`src/rtl/logic_ex_sync.sv`:
```
// Two slide switches to four LEDs: sync chain, optional debounce, fixed NOT/AND-NOT/OR/XOR decode.
// Latency SYNC_STAGES+2 edges (plus DEBOUNCE_CYCLES when enabled); no backpressure, LEDs update every cycle.
module logic_ex_sync #(
  parameter int SYNC_STAGES     = 2,
  parameter int DEBOUNCE_CYCLES = 0
) (
  input  logic       clk,
  input  logic       rst,
  input  logic [1:0] SW,
  output logic [3:0] LED
);

  logic [SYNC_STAGES-1:0][1:0] sync_q;
  logic [1:0]                  sw_sync;
  logic [1:0]                  sw_q;
  logic [1:0]                  sw_d;
  logic [3:0]                  led_d;

  assign sw_sync = sync_q[SYNC_STAGES-1];

  always_ff @(posedge clk) begin
    if (rst) begin
      sync_q <= '0;
    end else begin
      sync_q[0] <= SW;
      for (int i = 1; i < SYNC_STAGES; i++) begin
        sync_q[i] <= sync_q[i-1];
      end
    end
  end

  generate
    if (DEBOUNCE_CYCLES == 0) begin : g_nodb
      assign sw_d = sw_sync;
    end else begin : g_db
      localparam int CW = $clog2(DEBOUNCE_CYCLES + 1);
      localparam logic [CW-1:0] CNT_MAX = CW'(DEBOUNCE_CYCLES);

      logic [1:0]    prev_q;
      logic [CW-1:0] cnt_q;
      logic [CW-1:0] cnt_d;

      always_comb begin
        cnt_d = cnt_q;
        if (sw_sync != prev_q) begin
          cnt_d = '0;
        end else if (cnt_q != CNT_MAX) begin
          cnt_d = cnt_q + 1'b1;
        end
      end

      // Accept on the edge where the count reaches N, so hold time adds exactly N edges.
      assign sw_d = (cnt_d == CNT_MAX) ? sw_sync : sw_q;

      always_ff @(posedge clk) begin
        if (rst) begin
          prev_q <= 2'b00;
          cnt_q  <= '0;
        end else begin
          prev_q <= sw_sync;
          cnt_q  <= cnt_d;
        end
      end
    end
  endgenerate

  always_comb begin
    led_d    = 4'b0000;
    led_d[0] = ~sw_q[0];
    led_d[1] = sw_q[1] & ~sw_q[0];
    led_d[2] = sw_q[1] | sw_q[0];
    led_d[3] = sw_q[1] ^ sw_q[0];
  end

  // Reset drives LED to 0000 rather than decode(00) so reset is visible on the board.
  always_ff @(posedge clk) begin
    if (rst) begin
      sw_q <= 2'b00;
      LED  <= 4'b0000;
    end else begin
      sw_q <= sw_d;
      LED  <= led_d;
    end
  end

endmodule

```
`config.mk`:
```
export PLATFORM = ihp-sg13g2
export DESIGN_NAME = logic_ex_sync
export DESIGN_NICKNAME = d
export VERILOG_FILES = /design/src/rtl/logic_ex_sync.sv
export SDC_FILE = /design/constraint.sdc
export NUM_CORES = 1
export LEC_CHECK = 0
export ABC_CLOCK_PERIOD_IN_PS = 800
export BUFFER_PORTS_ARGS = -buffer_cell sg13g2_buf_2
export CAP_MARGIN = 20
export CELL_PAD_IN_SITES_DETAIL_PLACEMENT = 1
export CELL_PAD_IN_SITES_GLOBAL_PLACEMENT = 2
export CORE_AREA = 18 18 81 84
export DETAILED_ROUTE_END_ITERATION = 8
export DIE_AREA = 0 0 99 102
export PLACE_DENSITY = 0.5
export SLEW_MARGIN = 0
export SYNTH_ARGS = -nofsm -noshare
export SYNTH_HDL_FRONTEND = slang
export SYNTH_SLANG_ARGS = --single-unit
```
`constraint.sdc`:
```
create_clock -name clk -period 0.8 [get_ports clk]
set_input_delay 0.04 -clock clk [delete_from_list [all_inputs] [get_ports clk]]
set_output_delay 0.04 -clock clk [all_outputs]
set_load 0.03 [all_outputs]
```
==> impl_metrics.ini, run 1 <==
[run_status]
status = completed

[placement]
place_congestion = 0.454
numPortBuffers = 7
dp_hpwl_um = 575

[routing]
drt_first_pass_iters = 2
drt-vias-per-instance = 4.02
routed_wl_um = 719
post-route-drc-count = 0
final_antenna_net_count = 0
overall_via_count_from_detail_route = 173
route.detailed.wl_per_inst_um = 16.7
drt_iter0_markers = 12

[worst_setup_path]
maximum_fanout_along_the_worst_path = 3
path_class = reg2reg
cp.arrival_ns = 0.52
critPathRequiredTime_ns = 0.84
setup.worst_path.end_class = register
critical_path.startpoint_type = register
worstReg2RegStart = sw_q[0]
timing.critical_path.from = sw_q[0]

[clock_tree]
cts.sinks = 10
clock_latency_ns = 0.15
post_cts_resized = 0
cts-htree-levels = 1
postCtsSetupBuffers = 0
holdBufCountCts = 0
number_of_buffers_inserted_during_clock_tree_synthesis = 3
max-clock-path-buffers = 2
clkSlewWorstSetupHoldPaths_ns = 0.06
cts_tree = done
clock_tree.root_cell = buf_2

[logic_synthesis]
syn_area_um2 = 608
post_synth_num_cell_types = 7
synth_top_area_cell = dfrbpq_1
synth_seq_area_share_pct = 80.6
post-synth-top-area-fraction_pct = 80.6
syn_area_per_cell_um2 = 26.4
ys_seq_elements = 10
yosys_warnings = 1
post_synth_inst_count = 23
synth_area_leaders = dfrbpq_1 81%, nor2b_1 9.0%, nor2_1 3.6%

[global_route]
grt_pass1_vias = 192
grt_overflow_total = 0
grt_first_pass_wirelength_um = 1200
groute.usage.overall_pct = 1.22
grt_max_degree = 8
grt_antenna_before_repair = 0

[floorplan]
tapcell.inserted = 0
chipWidth_um = 99
ioPinCount = 8
floorplan.die_area_um2 = 10100
dieHeight_um = 102
fp.coreArea_um2 = 4010
initial_core_util_pct = 15.2
num_rows = 17

[min_path]
hold_path.class = in2reg
hold_startpoint = SW[1]

[power]
combinationalPowerShare_pct = 4.0
vdd_drop_max_v = 0.00185
power_density_nw_per_um2 = 1170
switchingPower_mw = 0.119
power.share.clock_pct = 18.9
leakagePower_nw = 199
internal-power_mw = 0.781
sequentialPowerShare_pct = 77.1
power.share.switching_pct = 13.2

[finish]
nFillCells = 308
layout_common_cells = 10 x dfrbpq_1, 10 x tiehi, 10 x buf_2, 6 x nor2b_1, 3 x nor2_1
layout-drive-gt1-share_pct = 25.6
num_antenna_cells = 0
syn_to_final_growth_pct = 26.9
final_core_utilization_pct = 19.2
num-nets-final = 49

[sta]
setup_violations = 0
fmaxAchievable_ghz = 2.06
hold_viol = 0
relSlewSlack_pct = 96.9
setup_tns_ns = 0
fin_skew_ns = 0.00124
unrepaired_setup_endpoints_after_global_routing = false
slew_viol_final = 0
finalCritPeriodShare_pct = 60.8
drv_fanout = 0
worst-slew-pin-transition_ns = 0.0777
final.min_clock_period_ns = 0.487

[job]
cap_violations = 0
-- flip-flops by register name (all words and copies together) (netlist names) --
name / count
LED: 4
sw_d: 2
sw_q: 2
sync_q: 2
-- through the flow --
stage	hold slack (ns)	total power, mW	worst slack [ns]	cell area (um^2)	instances
after floorplan	0.0928	0.725	0.361	673	32
after global placement	0.193	0.740	0.335	744	40
after detailed placement	0.195	0.741	0.328	744	40
after CTS	0.0210	0.912	0.302	771	43
after global routing	0.0124	0.932	0.272	771	43
final	0.0293	0.900	0.313	771	43
-- power groups by stage --
stage	sequential (mW)	combinational [mW]	clock (mW)
2_1_floorplan	0.711	0.0143	0
3_3_place_gp	0.704	0.0363	0
3_5_place_dp	0.704	0.0368	0
4_1_cts	0.693	0.0368	0.182
5_1_grt	0.693	0.0410	0.198
6_report	0.694	0.0362	0.170
-- Yosys cell counts --
cell type,number
tiehi,1
dfrbpq_1,10
and2_1,1
xnor2_1,1
nor2_1,3
nor2b_1,6
nor2_2,1
-- cell families after synthesis --
| kind of cell | Yosys count | synth area share, % |
|---|---|---|
| other | 1 | 1.19 |
| DFF | 10 | 80.6 |
| xor gates and xnor gates | 1 | 2.39 |
| and+or+nand+nor | 11 | 15.8 |
-- cell type report --
type	instances	area [um^2]	share of cell area [%]
flip-flops and latches	10	490	63.5
tie cells	10	72.6	9.41
repair buffers	8	70.8	9.18
clock buffers	3	27.2	3.53
multi-input cells	12	111	14.4
-- worst max-delay path, stage by stage (launching register included) --
cell,delay (ns)
dfrbpq_1,0.21
xnor2_1,0.10
nor2_1,0.05
-- path summary, 6_finish.rpt --
kind,endpoint,slack (ns),cells past startpoint
max,LED[3],0.31,2
min,sync_q[1],0.03,2
max reg2reg,LED[3],0.31,2
min reg2reg,sw_q[1],0.27,1
-- routing by layer --
| layer | share of wire [%] | GRT usage, % | routed length, um | vias to the layer above |
|---|---|---|---|---|
| Metal5 | 0 | 0 | 0 | - |
| Metal3 | 54 | 2.68 | 388 | 0 |
| Metal1 | - | - | - | 108 |
| Metal4 | 0 | 0 | 0 | 0 |
| Metal2 | 46 | 2.12 | 330 | 65 |
(Power assumes the default switching activity.)
==> run 2: changes to the inputs <==
--- a/config.mk
+++ b/config.mk
@@ -5,6 +5,7 @@
 export SDC_FILE = /design/constraint.sdc
 export NUM_CORES = 1
 export LEC_CHECK = 0
+export ABC_AREA = 1
 export ABC_CLOCK_PERIOD_IN_PS = 800
 export BUFFER_PORTS_ARGS = -buffer_cell sg13g2_buf_2
 export CAP_MARGIN = 20
@@ -13,7 +14,7 @@
 export CORE_AREA = 18 18 81 84
 export DETAILED_ROUTE_END_ITERATION = 8
 export DIE_AREA = 0 0 99 102
-export PLACE_DENSITY = 0.5
+export PLACE_DENSITY = 0.52
 export SLEW_MARGIN = 0
 export SYNTH_ARGS = -nofsm -noshare
 export SYNTH_HDL_FRONTEND = slang
==> impl_metrics.ini, run 2 <==
[run_status]
status = completed

[logic_synthesis]
yosys_warnings = 1
syn_area_um2 = 679
synth_seq_area_share_pct = 72.2
synth_area_leaders = dfrbpq_1 72%, nor2b_1 8.0%, buf_16 6.7%
post-synth-top-area-fraction_pct = 72.2
ys_seq_elements = 10
syn_area_per_cell_um2 = 26.1
post_synth_num_cell_types = 11
synth_ff_type = dfrbpq_1
yosys-top-cells-count = 10 x dfrbpq_1, 6 x nor2b_1, 2 x inv_1
post_synth_inst_count = 26
synth_top_area_cell = dfrbpq_1
synth_most_common_cell = dfrbpq_1

[sta]
slew_viol_final = 0
relSlewSlack_pct = 96.0
setup_violations = 0
setup_tns_ns = 0
hold_viol = 0
fin_skew_ns = 0.00616
finalCritPeriodShare_pct = 62.4
final.min_clock_period_ns = 0.499
unrepaired_setup_endpoints_after_global_routing = false
drv_fanout = 0
worst-slew-pin-transition_ns = 0.101
fmaxAchievable_ghz = 2.00

[clock_tree]
clkSlewWorstSetupHoldPaths_ns = 0.06
holdBufCountCts = 0
cts-htree-levels = 1
cts_tree = done
number_of_buffers_inserted_during_clock_tree_synthesis = 3
postCtsSetupBuffers = 0
clock_latency_ns = 0.16
max-clock-path-buffers = 2
cts.sinks = 10
post_cts_resized = 0
clock_tree.root_cell = buf_2

[placement]
numPortBuffers = 7
dp_cells = 42
place_congestion = 0.454

[worst_setup_path]
critPathRequiredTime_ns = 0.84
setup.worst_path.end_class = register
cp.arrival_ns = 0.54
maximum_fanout_along_the_worst_path = 4
critical_path.startpoint_type = register
path_class = reg2reg

[floorplan]
tapcell.inserted = 0
initial_core_util_pct = 16.9
dieHeight_um = 102
floorplan.die_area_um2 = 10100
fp.coreArea_um2 = 4010
num_rows = 17
ioPinCount = 8
chipWidth_um = 99

[global_route]
groute.usage.overall_pct = 1.31
use_metal4_pct = 0
grt_max_degree = 7
grt_pass1_vias = 209
grt_overflow_total = 0
grt_most_used_layer = Metal3
grt_first_pass_wirelength_um = 1230
globalRoutemetal2Util_pct = 2.40
grt_antenna_before_repair = 0
groute.layer.metal3.usage_pct = 2.79

[finish]
largest_reg_flops = 4
final-instance-count-excl-fill = 45
num_antenna_cells = 0
syn_to_final_growth_pct = 17.4
layout_common_cells = 10 x dfrbpq_1, 10 x tiehi, 10 x buf_2, 6 x nor2b_1, 2 x inv_1
layout-drive-gt1-share_pct = 28.9
num-nets-final = 51
top_register = LED

[power]
leakagePower_nw = 200
vdd_drop_max_v = 0.00402
power_density_nw_per_um2 = 1140

[job]
cap_violations = 0

[routing]
drt_iter0_markers = 3
routed_wl_um = 738
route.detailed.wl_per_inst_um = 16.4
drt-vias-per-instance = 4.00
overall_via_count_from_detail_route = 180
post-route-drc-count = 0
final_antenna_net_count = 0
drt_first_pass_iters = 2

[min_path]
hold_path.class = in2reg
==> run 2: cell types whose count changed in the layout (fill, tap and decap cells not counted), sizes merged <==
cell and change:
nor2b +1, inv +3, nor2 -3, and2 -1, nor3 +1, a21oi +1
==> run 2: metrics by stage <==
| stage | utilization, % | instance area [um^2] | worst slack (ns) | hold WS [ns] | power (mW) |
|---|---|---|---|---|---|
| after detailed placement | 19.2 | 769 | 0.313 | 0.196 | 0.745 |
| after CTS | 19.9 | 797 | 0.296 | 0.0164 | 0.918 |
| after global routing | 19.9 | 797 | 0.245 | 0.00614 | 0.944 |
| after floorplan | - | 744 | 0.338 | 0.129 | 0.740 |
| final | 19.9 | 797 | 0.301 | 0.0235 | 0.907 |
| after global placement | 19.2 | 769 | 0.324 | 0.193 | 0.744 |
==> run 2: power breakdown <==
group          internal [mW]  switching [mW]
combinational         0.0178          0.0219
sequential             0.691         0.00329
clock                 0.0746          0.0987
total                  0.783           0.124
==> run 2: area by class of cell <==
type	instances	area (um^2)
clock buffer	3	27.2
fill	295	3210
inverter	3	21.8
multi-input combinational	11	114
sequential	10	490
tie	10	72.6
timing repair buffer	8	70.8
==> run 2: worst max-delay path, cell delays in order (launching register included) <==
cell,delay (ns)
dfrbpq_1,0.22
xnor2_1,0.11
nor2b_2,0.05
==> run 2: kinds of logic (layout without fill, tap and decap cells) <==
group                     count (synthesis)  in the layout  share of synthesized area (%)
and+or+nand+nor                           9              9                           13.4
buffers and inverters                     4             14                           9.89
DFF                                      10             10                           72.2
other                                     1             10                           1.07
xor gates and xnor gates                  1              1                           2.14
AOI/OAI and AO/OA                         1              1                           1.34
==> run 2: path summary, 6_finish.rpt <==
kind	start	to	slack, ns	cells past startpoint
worst max register to register	sw_q[0]	LED[3]	0.30	2
worst max-delay path	sw_q[0]	LED[3]	0.30	2
worst min-delay path	SW[1]	sync_q[1]	0.02	2
worst min register to register	sync_q[0]	sw_d[0]	0.27	1
==> run 2: metal layers <==
layer   wire [um]  up-vias  share of wire, %
Metal1          -      114                 -
Metal2        330       66                45
Metal3        408        0                55
Metal4          0        0                 0
Metal5          0        -                 0
